==> src/rtl/mdr_mem_interface_if.sv <==
// MDR / memory sequencer bundle: control-unit side and RAM side.
// The slave modport is the sequencer; the master modport drives it.
interface mdr_mem_interface_if #(
  parameter int DATA_W = 32,
  parameter int ADDR_W = 9
);
  logic [DATA_W-1:0] BusMuxOut;
  logic              MDRin;
  logic              rd_start;
  logic              wr_start;
  logic [ADDR_W-1:0] mar_addr;
  logic [DATA_W-1:0] mem_rdata;
  logic [ADDR_W-1:0] mem_addr;
  logic [DATA_W-1:0] mem_wdata;
  logic              mem_re;
  logic              mem_we;
  logic [DATA_W-1:0] BusMuxIn_MDR;
  logic              busy;
  logic              done;

  modport slave (
    input  BusMuxOut, MDRin, rd_start,
    input  wr_start, mar_addr, mem_rdata,
    output mem_addr, mem_wdata, mem_re,
    output mem_we, BusMuxIn_MDR, busy, done
  );

  modport master (
    output BusMuxOut, MDRin, rd_start,
    output wr_start, mar_addr, mem_rdata,
    input  mem_addr, mem_wdata, mem_re,
    input  mem_we, BusMuxIn_MDR, busy, done
  );
endinterface

==> src/rtl/mdr_mem_interface.sv <==
// Memory Data Register with single-word read/write sequencer
// for a fixed-latency synchronous RAM.
module mdr_mem_interface #(
  parameter int DATA_W  = 32,
  parameter int ADDR_W  = 9,
  parameter int LATENCY = 1
) (
  input  logic clock,
  input  logic clear,
  mdr_mem_interface_if.slave bus
);
  localparam int CW = (LATENCY > 1) ? $clog2(LATENCY) : 1;
  localparam logic [CW-1:0] LAT_M1 = CW'(LATENCY - 1);

  typedef enum logic [2:0] {
    IDLE, RD_REQ, RD_WAIT, WR_REQ, DONE
  } state_t;

  state_t            state, state_n;
  logic [DATA_W-1:0] mdr, mdr_n;
  logic [ADDR_W-1:0] addr_q, addr_n;
  logic [DATA_W-1:0] wdata_q, wdata_n;
  logic              re_q, re_n;
  logic              we_q, we_n;
  logic [CW-1:0]     cnt, cnt_n;

  always_ff @(posedge clock or negedge clear) begin
    if (!clear) begin
      state   <= IDLE;
      mdr     <= '0;
      addr_q  <= '0;
      wdata_q <= '0;
      re_q    <= 1'b0;
      we_q    <= 1'b0;
      cnt     <= '0;
    end else begin
      state   <= state_n;
      mdr     <= mdr_n;
      addr_q  <= addr_n;
      wdata_q <= wdata_n;
      re_q    <= re_n;
      we_q    <= we_n;
      cnt     <= cnt_n;
    end
  end

  always_comb begin
    state_n = state;
    mdr_n   = mdr;
    addr_n  = addr_q;
    wdata_n = wdata_q;
    re_n    = 1'b0;
    we_n    = 1'b0;
    cnt_n   = cnt;
    unique case (state)
      IDLE: begin
        if (bus.MDRin) mdr_n = bus.BusMuxOut;
        // write data is the pre-edge MDR, even if MDRin loads now
        if (bus.rd_start) begin
          state_n = RD_REQ;
          addr_n  = bus.mar_addr;
          re_n    = 1'b1;
        end else if (bus.wr_start) begin
          state_n = WR_REQ;
          addr_n  = bus.mar_addr;
          wdata_n = mdr;
          we_n    = 1'b1;
        end
      end
      RD_REQ: begin
        state_n = RD_WAIT;
        cnt_n   = LAT_M1;
      end
      RD_WAIT: begin
        if (cnt != '0) begin
          cnt_n = cnt - CW'(1);
        end else begin
          mdr_n   = bus.mem_rdata;
          state_n = DONE;
        end
      end
      WR_REQ:  state_n = DONE;
      DONE:    state_n = IDLE;
      default: state_n = IDLE;
    endcase
  end

  assign bus.mem_addr     = addr_q;
  assign bus.mem_wdata    = wdata_q;
  assign bus.mem_re       = re_q;
  assign bus.mem_we       = we_q;
  assign bus.BusMuxIn_MDR = mdr;
  assign bus.busy         = (state != IDLE);
  assign bus.done         = (state == DONE);
endmodule
==> src/flat_wrapper.sv <==
// flat-port wrapper written by rule: the top's interface ports become plain ports
module mdr_mem_interface_flat 
#(
  parameter int DATA_W  = 32,
  parameter int ADDR_W  = 9,
  parameter int LATENCY = 1
)
  (clock, clear, bus_BusMuxOut, bus_MDRin, bus_rd_start, bus_wr_start, bus_mar_addr, bus_mem_rdata, bus_mem_addr, bus_mem_wdata, bus_mem_re, bus_mem_we, bus_BusMuxIn_MDR, bus_busy, bus_done);
  mdr_mem_interface_if #(.DATA_W(DATA_W), .ADDR_W(ADDR_W)) bus_i ();
  input  logic clock;
  input  logic clear;
  input wire logic [$bits(bus_i.BusMuxOut)-1:0] bus_BusMuxOut;
  input wire logic [$bits(bus_i.MDRin)-1:0] bus_MDRin;
  input wire logic [$bits(bus_i.rd_start)-1:0] bus_rd_start;
  input wire logic [$bits(bus_i.wr_start)-1:0] bus_wr_start;
  input wire logic [$bits(bus_i.mar_addr)-1:0] bus_mar_addr;
  input wire logic [$bits(bus_i.mem_rdata)-1:0] bus_mem_rdata;
  output wire logic [$bits(bus_i.mem_addr)-1:0] bus_mem_addr;
  output wire logic [$bits(bus_i.mem_wdata)-1:0] bus_mem_wdata;
  output wire logic [$bits(bus_i.mem_re)-1:0] bus_mem_re;
  output wire logic [$bits(bus_i.mem_we)-1:0] bus_mem_we;
  output wire logic [$bits(bus_i.BusMuxIn_MDR)-1:0] bus_BusMuxIn_MDR;
  output wire logic [$bits(bus_i.busy)-1:0] bus_busy;
  output wire logic [$bits(bus_i.done)-1:0] bus_done;
  assign bus_i.BusMuxOut = bus_BusMuxOut;
  assign bus_i.MDRin = bus_MDRin;
  assign bus_i.rd_start = bus_rd_start;
  assign bus_i.wr_start = bus_wr_start;
  assign bus_i.mar_addr = bus_mar_addr;
  assign bus_i.mem_rdata = bus_mem_rdata;
  assign bus_mem_addr = bus_i.mem_addr;
  assign bus_mem_wdata = bus_i.mem_wdata;
  assign bus_mem_re = bus_i.mem_re;
  assign bus_mem_we = bus_i.mem_we;
  assign bus_BusMuxIn_MDR = bus_i.BusMuxIn_MDR;
  assign bus_busy = bus_i.busy;
  assign bus_done = bus_i.done;
  mdr_mem_interface #(.DATA_W(DATA_W), .ADDR_W(ADDR_W), .LATENCY(LATENCY)) u_core (.clock(clock), .clear(clear), .bus(bus_i));
endmodule
==> config.mk <==
export PLATFORM = ihp-sg13g2
export DESIGN_NAME = mdr_mem_interface_flat
export DESIGN_NICKNAME = d
export VERILOG_FILES = /design/src/rtl/mdr_mem_interface_if.sv /design/src/rtl/mdr_mem_interface.sv /design/src/flat_wrapper.sv
export SDC_FILE = /design/constraint.sdc
export NUM_CORES = 1
export LEC_CHECK = 0
export BUFFER_PORTS_ARGS = -buffer_cell sg13g2_buf_2
export CORE_ASPECT_RATIO = 1.4
export CORE_MARGIN = 35
export CORE_UTILIZATION = 35
export DETAILED_ROUTE_END_ITERATION = 6
export PLACE_DENSITY = 0.68
export RECOVER_POWER = 50
export SLEW_MARGIN = 30
export SYNTH_ARGS = -nofsm -noshare
export SYNTH_HDL_FRONTEND = slang
export SYNTH_SLANG_ARGS = --single-unit
==> constraint.sdc <==
create_clock -name clock -period 1 [get_ports clock]
set_input_delay 0.05 -clock clock [delete_from_list [all_inputs] [get_ports clock]]
set_output_delay 0.05 -clock clock [all_outputs]
set_load 0.01 [all_outputs]
== Yosys cells after proc, flatten, opt, wreduce, memory -nomap -nowiden ==
Index checks and enable logic that the tools add are counted.
Widths: inputs -> output; s select.
Cells by class
  equal/unequal tests: 7
  multiplexer cells: 16
  bitwise gates (word level): 1
  reductions and logical operators: 9
  $add $sub $neg: 1
Operators with widths (number)
  $mux 32: 2
  $pmux 32 s2: 1
  $mux 9: 2
  $pmux 3 s4: 1
  $mux 3: 3
  $eq 3x2->1 const B: 2
  $mux 1: 6
  $reduce_and 3->1: 2
  $reduce_bool 2->1: 3
  $ne 2x2->1 const B: 2
  $reduce_and 2->1: 2
  $eq 3x1->1 const B: 1
  $eq 3x3->1 const B: 1
  $logic_not 3->1: 1
  $ne 3x3->1 const B: 1
  $reduce_bool 3->1: 1
  $pmux 1 s2: 1
  $not 1->1: 1
  $sub 1x1->1 const B: 1
Word-level totals
  output and inout port bits: 77
  logic and storage cells: 41
  input port bits: 78
  flip-flop bits (word level): 79

== Depth between registers and ports, before layout ==
Gate-level depths: netlist of run 1.
  depth in word-level cells: 3
  mapped depth: 6
  mapped depth without buffers: 3

== Least setup slack after synthesis of run 1 ==
OpenSTA, ideal clock, no wires.
  path type: reg-to-reg
  start point: reg u_core.state[1]
  end point: reg u_core.addr_q[0] (netlist: u_core.bus.mem_addr[0])
  period minus slack after synthesis: 0.923 ns
  required time: 0.878 ns
  setup slack: 0.077 ns
  cell stages (with the launch flop): 6
  arrival time: 0.801 ns
  path buffers: 2
  library setup time: 0.122 ns
  cell sequence: dfrbpq_1 > buf_8 > nor3_2 > nor2b_1 > buf_2 > mux2_1
On the way
  cells in the longest elaborated chain, start to end: 2
Ends and longest elaborated chain
  start: declaration: RTL line mdr_mem_interface.sv:19  | state_t state, state_n;
  start signal: assignment: RTL line mdr_mem_interface.sv:37  | state <= state_n;
  $logic_not 3->1: RTL line mdr_mem_interface.sv:55  | unique case (state)
  $reduce_and 2->1 (no line)
  end signal: assignment: RTL line mdr_mem_interface.sv:39  | addr_q <= addr_n;
  end: declaration: RTL line mdr_mem_interface.sv:21  | logic [ADDR_W-1:0] addr_q, addr_n;
No other way between the ends.
A chain may end at the register's enable or synchronous reset.

== Worst setup path after layout of run 1 ==
  start point: reg u_core.state[1]
  end point: reg u_core.mdr[17] (netlist: u_core.bus.BusMuxIn_MDR[17])
On the way
  cells in the longest elaborated chain, start to end: 3
  elaborated cells on any way between the ends: 7
  classes of those cells: eq/ne: 3; mux: 1; reduce/logical: 3
Ends and longest elaborated chain
  $eq 3x2->1 or $logic_not 3->1 (tied branches): RTL line mdr_mem_interface.sv:55
  $ne 2x2->1 (no line) or $reduce_bool 2->1 (tied branches)
  $reduce_and 3->1 (no line)
  end signal: assignment: RTL line mdr_mem_interface.sv:38  | mdr <= mdr_n;
  end: declaration: RTL line mdr_mem_interface.sv:20  | logic [DATA_W-1:0] mdr, mdr_n;
Several ways; a longest one is shown, not always the timed one.

==> results of run 1 <==
[worst reg2reg max path: stages (launching register included)]
cell and delay (ns):
dfrbpq_2 0.20, buf_2 0.12, buf_1 0.14, buf_1 0.16, a21oi_1 0.10, o21ai_1 0.13
[layer usage]
| layer | part of all wire (%) | global-route usage [%] | routed length (µm) | vias up |
|---|---|---|---|---|
| Metal1 | - | - | - | 1779 |
| Metal2 | 60 | 17.39 | 12330 | 1611 |
| Metal3 | 37 | 7.978 | 7570 | 118 |
| Metal4 | 3.4 | 0 | 695 | 0 |
| Metal5 | 0 | 0 | 0 | - |
[worst paths after layout]
check,endpoint
max reg2reg,u_core.bus.BusMuxIn_MDR[17]
max,u_core.bus.BusMuxIn_MDR[17]
min in group asynchronous,u_core.bus.BusMuxIn_MDR[4]
min,u_core.bus.BusMuxIn_MDR[6]
min reg2reg,u_core.bus.BusMuxIn_MDR[23]
max in group asynchronous,u_core.bus.mem_wdata[26]
[flip-flops by register name (all words and copies together), names as in the netlist]
register and flops:
u_core.bus.mem_addr 9, u_core.bus.BusMuxIn_MDR 32, u_core.bus.mem_re 1, u_core.state 3
u_core.bus.mem_wdata 32, u_core.bus.mem_we 1
[cells by family (layout without fill, tap and decap cells)]
group | after synthesis | in the layout | synth area share [%]
AND/OR/NAND/NOR | 78 | 78 | 11.00
buffers and inverters | 33 | 319 | 4.753
flip-flops | 78 | 78 | 59.22
multiplexers | 41 | 41 | 11.53
AO/OA/AOI/OAI | 96 | 96 | 13.50
[stage by stage]
stage	worst slack [ns]	area [µm²]	cells	hold WS, ns
4_1_cts	0.00006906	9740	582	0.0003060
6_report	0.002300	10350	612	0.01922
5_1_grt	-0.07421	10350	612	0.006585
3_5_place_dp	-0.01716	8208	517	0.2224
3_3_place_gp	0.02579	8208	517	0.2181
2_1_floorplan	0.07690	6452	326	0.1365
[power breakdown]
part | internal, mW | switching (mW) | total [mW]
clock network | 2.40 | 0.999 | 3.40
registers | 6.31 | 0.623 | 6.94
logic | 2.95 | 2.64 | 5.59
total | 11.7 | 4.26 | 15.9
[cells in the final DEF, fill, tap and decap left out, types with 2 or more instances in the layout]
cell / instances
a21oi_1: 32
buf_1: 45
buf_16: 20
buf_2: 166
buf_4: 14
buf_8: 12
dfrbpq_1: 75
dfrbpq_2: 3
dlygate4sd3_1: 57
inv_1: 5
mux2_1: 41
nand2b_1: 32
nand3_1: 32
nor2_1: 2
nor2_2: 2
nor2b_1: 2
nor3_2: 2
o21ai_1: 64
[timing repair]
item | 4_1_cts | 5_1_grt
setup buffers | 0 | 19
hold buffers | 46 | 11
resized for setup | 5 | 51
setup endpoints to repair | 15 | 64
gates cloned | 0 | 0
hold endpoints to repair | 43 | 11
pin swaps | 0 | 15
[final cells by class]
type | instances | area (µm²)
repair buffers | 297 | 3407
flip-flops and latches | 78 | 3827
multi-input cells | 215 | 2344
clock inverters | 2 | 10.89
fillers | 888 | 7350
inverters | 3 | 16.33
clock buffers | 17 | 749.3
==> results.yml, run 1 <==
logic_synthesis:
  yosysSeqAreaShare_pct: 59.22
  ys_ff_latch: 78
  synthTopCellsByCount: "dfrbpq_1, o21ai_1, mux2_1"
  synth_top_area_share_pct: 59.22
  synth_area_um2: 6452
  synth_nets: 404
  synthCells: 326
  synthDistinctLibCells: 17
  avgSynthCellArea_um2: 19.79
  yosysTopAreaCell: "dfrbpq_1"
  yosysWarnings: 1
  yosysMostFrequentCell: "dfrbpq_1"
  synthFlopType: "dfrbpq_1"
  synth_area_leaders: "dfrbpq_1, mux2_1, o21ai_1"
global_route:
  grt_pass1_vias: 3461
  grt_antenna_before_repair: 0
  grt_pass1_wl_um: 27990
  overflow: 0
  grt_usage_pct: 6.116
  grt_max_degree: 17
setup_path:
  worstSetupStartpoint: "u_core.state[1]"
  crit_arrival_ns: 1.16
  start_kind: "flop"
  path_buf_inv: 3
  cp_common_cell: "buf_1"
  crit_cells: 5
  crit_family: "buffers and inverters"
  endpoint_kind: "flop"
  critPathSlowestCell: "dfrbpq_2"
  cp_cell_sequence: "buf_2 -> buf_1 -> buf_1 -> a21oi_1 -> o21ai_1"
  cp.required_ns: 1.16
  r2r_start: "u_core.state[1]"
  slowest_delay_ns: 0.20
  worst-setup-path-type: "flop to flop"
  reg2reg_depth: 5
  reg2reg_slack_ns: 0.002
  path_max_fanout: 6
floorplan:
  die_h_um: 230.7
  start_util_pct: 36.44
  dieArea_um2: 42610
  io_pins: 155
  nWellTaps: 0
  core_um2: 17700
  fp.dieW_um: 184.8
  rows: 41
timing:
  skew_ns: 0.03254
  drv_fanout: 1
  finalSetupViolCount: 0
  fin_crit_sh_pct: 99.77
  maxSlewViolCount: 0
  max-slew-margin-rel_pct: 90.89
  rsz0062_at_grt: "yes"
  setup_tns_ns: 0
  finalCriticalPeriod_ns: 0.9977
  max_freq_mhz: 1002
  hold_viol: 0
  tightest_slew_ns: 0.2283
clock_tree:
  clockRootBuffer: "buf_8"
  cts_buffers: 17
  htreeDepth: 4
  path_clk_slew_ns: 0.03
  clkLatencyLatePin_ns: 0.31
  clockBufferDepth: 2
  cts_sinks: 78
  cts_tree: "done"
route:
  viasPerCell: 5.732
  ant_nets: 0
  drtPass1Iterations: 4
  vias: 3508
  drc: 0
  drt_iter0_markers: 171
  avgRoutedWirePerCell_um: 33.65
  finalWirelength_um: 20590
cells_and_area:
  drive_above_1_share_pct: 36.27
  area_growth_pct: 60.49
  nNetsFinal: 690
  antenna_cells: 0
  final_core_utilization_pct: 58.49
power:
  finalPower_mw: 15.93
  p_leak_nw: 565.9
  max-vdd-ir-drop_v: 0.02015
  power_density_nw_per_um2: 1538
placed_design:
  hpwlAfterDp_um: 15460
  io_buffers: 154
  gp_congestion: 0.5544
run:
  max_cap_viol_count: 0
worst_hold_path:
  hold_depth: 4
  hp-start: "bus_mem_rdata[6]"
  holdCritPathClass: "primary input to flop"
run_status:
  run_status: "complete, but fails checks"
  violations: "max-fanout violations"
Power figures use the tool's default switching activity.
==> run 2, diff against run 1 <==
CORE_ASPECT_RATIO = 1.75   (was 1.4)
==> run 2 against run 1 <==
- the flow still finishes with violations (max-fanout violations)
- clock skew shrank 0.029 ns
- via count is essentially flat
- maximum frequency grew 1.7%
- clock power is essentially flat
- register-to-register slack gained 0.02 ns
- first-iteration DRC count grew 30%
- combinational power shrank 7.7%
- non-clock buffer count shrank 16
- cell area shrank 3.8%
- critical path type unchanged
- largest cell class unchanged
- largest power group unchanged
- highest routed layer is now Metal5
==> results.yml, run 2 (same netlist as run 1, synthesis figures left out) <==
global_route:
  grt_pass1_vias: 3510
  overflow: 0
  grt_usage_pct: 6.408
  grt_pass1_wl_um: 28620
  grt_antenna_before_repair: 0
  grt_max_degree: 17
setup_path:
  endpoint_kind: "flop"
  reg2reg_slack_ns: 0.02
  crit_arrival_ns: 1.14
  start_kind: "flop"
  path_max_fanout: 6
  cp.required_ns: 1.16
  worst-setup-path-type: "flop to flop"
timing:
  drv_fanout: 1
  finalSetupViolCount: 0
  max-slew-margin-rel_pct: 90.70
  tightest_slew_ns: 0.2332
  rsz0062_at_grt: "yes"
  maxSlewViolCount: 0
  setup_tns_ns: 0
  fin_crit_sh_pct: 98.07
  hold_viol: 0
  max_freq_mhz: 1020
  setup_slack_ns: 0.01934
  skew_ns: 0.003888
  finalCriticalPeriod_ns: 0.9807
floorplan:
  die_h_um: 249.6
  fp.dieW_um: 172.6
  nWellTaps: 0
  start_util_pct: 36.29
  dieArea_um2: 43090
  rows: 46
  core_um2: 17780
  io_pins: 155
power:
  internal_power_mw: 11.29
  p_switching_mw: 4.213
  finalPower_mw: 15.50
  clock_power_share_pct: 22.0
  switching_share_pct: 27.18
  pwr-share-seq_pct: 44.8
  power_density_nw_per_um2: 1557
  max-vdd-ir-drop_v: 0.01863
  combPwrFrac_pct: 33.3
  p_leak_nw: 579.6
route:
  drtPass1Iterations: 4
  drt_iter0_markers: 222
  avgRoutedWirePerCell_um: 34.32
  vias: 3506
  ant_nets: 0
  viasPerCell: 5.883
  finalWirelength_um: 20460
  drc: 0
clock_tree:
  htreeDepth: 4
  cts_buffers: 17
  clockRootBuffer: "buf_8"
  clockBufferDepth: 2
  cts_tree: "done"
  path_clk_slew_ns: 0.03
  cts_sinks: 78
  clkLatencyLatePin_ns: 0.29
cells_and_area:
  nNetsFinal: 674
  area_growth_pct: 54.33
  mostFrequentLayoutCells: "buf_1, buf_2, dfrbpq_1"
  drive_above_1_share_pct: 25.50
  layout_commonest_cell: "buf_1"
  antenna_cells: 0
  fin_area_um2: 9957
run_status:
  run_status: "complete, but fails checks"
  violations: "max-fanout violations"
worst_hold_path:
  holdCritPathClass: "primary input to flop"
placed_design:
  gp_congestion: 0.5636
  hpwlAfterDp_um: 16460
  pre_cts_ws_ns: -0.007071
  io_buffers: 154
  dpl_cell_area_um2: 8417
run:
  max_cap_viol_count: 0
-- run 2: worst max-delay path, cell delays in order, from the launching register on --
cell	delay (ns)
dfrbpq_2	0.20
buf_8	0.08
or2_1	0.11
buf_8	0.10
buf_2	0.08
buf_1	0.07
nand3_1	0.10
o21ai_1	0.10
-- run 2: stage by stage --
step                      utilization (%)  std cells  hold WS (ns)
after detailed placement            47.35        524        0.2235
after floorplan                         -        326        0.1365
after global routing                56.01        596      0.003216
after global placement              47.26        522        0.2190
after CTS                           55.89        586    0.00009340
final                               56.01        596       0.01876
-- run 2: path summary, 6_finish.rpt --
check,startpoint,to,cells past startpoint
setup / recovery,u_core.state[1],u_core.bus.BusMuxIn_MDR[25],7
hold / removal,bus_mem_rdata[4],u_core.bus.BusMuxIn_MDR[4],4
setup reg to reg,u_core.state[1],u_core.bus.BusMuxIn_MDR[25],7
hold reg to reg,u_core.bus.BusMuxIn_MDR[3],u_core.bus.BusMuxIn_MDR[3],2
max in group asynchronous,clear,u_core.bus.mem_wdata[11],5
min in group asynchronous,clear,u_core.bus.BusMuxIn_MDR[24],2
-- run 2: cell type report --
cell class	instances	area, µm²
Fill cell	953	7820
Sequential cell	78	3827
Timing Repair Buffer	281	3016
Multi-Input combinational cell	215	2339
Clock buffer	17	749.3
Inverter	3	16.33
Clock inverter	2	10.89
-- run 2: routing by layer --
metal	wire length, µm	GRT usage (%)
Metal5	13	0
Metal4	1322	0.7497
Metal3	7638	8.212
Metal2	11480	17.70
-- run 2: power by group through the flow --
stage	sequential (mW)	combinational [mW]	clock [mW]
after global routing	7.09	5.68	3.59
after floorplan	7.09	2.19	0
final	6.94	5.16	3.41
after CTS	6.97	5.32	3.45
after global placement	6.95	5.02	0
after detailed placement	6.99	5.12	0
-- run 2: timing repair --
item | CTS | global route
endpoints found under the setup margin | 3 | 39
resized for setup | 9 | 16
pin swaps | 0 | 8
setup buffers | 0 | 8
endpoints found under the hold margin | 44 | 2
hold buffers | 43 | 2
==> run 3, diff against run 2 <==
CORE_UTILIZATION = 53   (was 35)
PLACE_DENSITY = 0.94   (was 0.68)
clock period = 1.2 ns   (was 1 ns; I/O delays follow)
==> run 3 against run 2 <==
- the run ends with max-fanout violations, negative setup slack unresolved
- clock power fell by 16%
- cell area fell by 5.1%
- register-to-register slack got worse by 0.04 ns
- global-route usage rose by 3.2 points
- critical path type unchanged
- routed wire length rose by 21%
- sequential power fell by 15%
- maximum frequency fell by 19%
- die area fell by 23%
- critical path depth fell by 2
- flip-flop and latch count did not move
==> results.yml, run 3 (same netlist as run 1, synthesis figures left out) <==
setup_path:
  path_buf_inv: 2
  slowest_delay_ns: 0.25
  critPathSlowestCell: "dfrbpq_1"
  path_max_fanout: 8
  crit_arrival_ns: 1.35
  crit_family: "simple AND/OR/NAND/NOR gates"
  cp.required_ns: 1.34
  cp_cell_sequence: "nor2_2 -> buf_2 -> buf_4 -> nand3_1 -> o21ai_1"
  timing.rr.end: "u_core.bus.BusMuxIn_MDR[23]"
  worst-setup-path-type: "flop to flop"
  reg2reg_depth: 5
  reg2reg_slack_ns: -0.02
  start_kind: "flop"
  r2r_start: "u_core.state[2]"
  endpoint_kind: "flop"
floorplan:
  nWellTaps: 0
  start_util_pct: 55.55
  die_h_um: 216.0
  dieArea_um2: 33130
  rows: 37
  io_pins: 155
  core_um2: 11610
  fp.dieW_um: 153.4
cells_and_area:
  layout_commonest_cell: "buf_2"
  fin_area_um2: 9453
  antenna_cells: 0
  fin_cells: 571
  mostFrequentLayoutCells: "buf_2, dfrbpq_1, buf_1"
  nNetsFinal: 649
  area_growth_pct: 46.51
  drive_above_1_share_pct: 28.90
power:
  combPwrFrac_pct: 32.2
  finalPower_mw: 12.89
  internal_power_mw: 9.003
  switching_share_pct: 30.15
  pwr-share-seq_pct: 45.5
  clock_power_share_pct: 22.2
  p_switching_mw: 3.887
  max-vdd-ir-drop_v: 0.02250
  p_leak_nw: 237.2
  power_density_nw_per_um2: 1364
clock_tree:
  htreeDepth: 4
  cts_buffers: 17
  clockRootBuffer: "buf_8"
  clkLatencyLatePin_ns: 0.29
  cts_sinks: 78
  path_clk_slew_ns: 0.03
  clockBufferDepth: 2
  cts_tree: "done"
placed_design:
  gp_congestion: 0.5694
  dpl_cell_area_um2: 8014
  hpwlAfterDp_um: 15550
  pre_cts_ws_ns: 0.07203
  io_buffers: 154
  dp_cells: 508
route:
  finalWirelength_um: 24750
  avgRoutedWirePerCell_um: 43.34
  metal4_length_um: 3138
  vias: 4058
  drtPass1Iterations: 5
  route.metal3.wl_um: 8732
  drt_iter0_markers: 446
  drc: 0
  viasPerCell: 7.107
  metal2_length_um: 12870
  ant_nets: 0
timing:
  rsz0062_at_grt: "yes"
  setup_slack_ns: -0.01579
  drv_fanout: 1
  skew_ns: 0.007554
  maxSlewViolCount: 0
  hold_viol: 0
  finalSetupViolCount: 1
  finalCriticalPeriod_ns: 1.216
  max-slew-margin-rel_pct: 90.22
  fin_crit_sh_pct: 101.3
  max_freq_mhz: 822.5
  tightest_slew_ns: 0.2453
global_route:
  grt_usage_pct: 9.627
  grt_antenna_before_repair: 0
  grt_max_degree: 17
  overflow: 0
  grt_pass1_wl_um: 33440
  grt_pass1_vias: 3749
worst_hold_path:
  min_to: "u_core.bus.BusMuxIn_MDR[10]"
  hold_depth: 4
  holdCritPathClass: "primary input to flop"
  hp-start: "bus_mem_rdata[10]"
run:
  max_cap_viol_count: 0
run_status:
  violations: "max-fanout violations, negative setup slack"
  run_status: "complete, but fails checks"
-- run 3: layout make-up --
class / instances / area, µm²
sequential: 78 / 3823
timing repair buffer: 256 / 2526
multi-input combinational: 215 / 2328
fill: 387 / 2161
clock buffer: 17 / 749.3
inverter: 3 / 16.33
clock inverter: 2 / 10.89
-- run 3: worst reg2reg max path: stages (launching register included) --
cell and delay (ns):
dfrbpq_1 0.25, nor2_2 0.16, buf_2 0.16, buf_4 0.14
nand3_1 0.17, o21ai_1 0.19
-- run 3: through the flow --
stage                     hold slack (ns)  setup TNS [ns]  utilization [%]
after detailed placement           0.2362               0            69.00
after global placement             0.2332               0            69.00
final                             0.03789        -0.01579            81.39
after global routing              0.02794        -0.09728            81.39
after floorplan                    0.1465               0                -
after CTS                         0.01338               0            81.60
-- run 3: per-layer routing --
layer / vias to the layer above / global-route usage (%) / share of wire [%]
Metal4: 2 / 1.339 / 13
Metal3: 385 / 11.59 / 35
Metal2: 1976 / 27.66 / 52
Metal1: 1695 / - / -
Metal5: - / 0 / 0.012
-- run 3: power groups by stage --
| stage | Sequential [mW] | Clock (mW) | Combinational (mW) |
|---|---|---|---|
| 4_1_cts | 5.81 | 2.85 | 3.88 |
| 5_1_grt | 5.95 | 2.98 | 4.44 |
| 3_3_place_gp | 5.75 | 0 | 3.60 |
| 6_report | 5.87 | 2.87 | 4.15 |
| 2_1_floorplan | 5.91 | 0 | 1.83 |
| 3_5_place_dp | 5.82 | 0 | 3.74 |
-- run 3: worst max path at each step --
stage                               start                          end  slack [ns]  cells after the start
after floorplan           u_core.state[1]       u_core.bus.mem_addr[0]        0.28                      5
after global placement    u_core.state[1]   u_core.bus.BusMuxIn_MDR[2]        0.18                      5
after detailed placement  u_core.state[1]   u_core.bus.BusMuxIn_MDR[1]        0.07                      5
after CTS                 u_core.state[1]                     bus_done        0.04                      4
after global routing      u_core.state[2]  u_core.bus.BusMuxIn_MDR[15]       -0.05                      5
final                     u_core.state[2]  u_core.bus.BusMuxIn_MDR[23]       -0.02                      5
-- run 3: repair_timing --
item                                   4_1_cts  5_1_grt
endpoints found under the hold margin       43        0
setup buffers                                0        1
setup endpoints to repair                    0       25
hold buffers                                43        0
resized for setup                            0       15
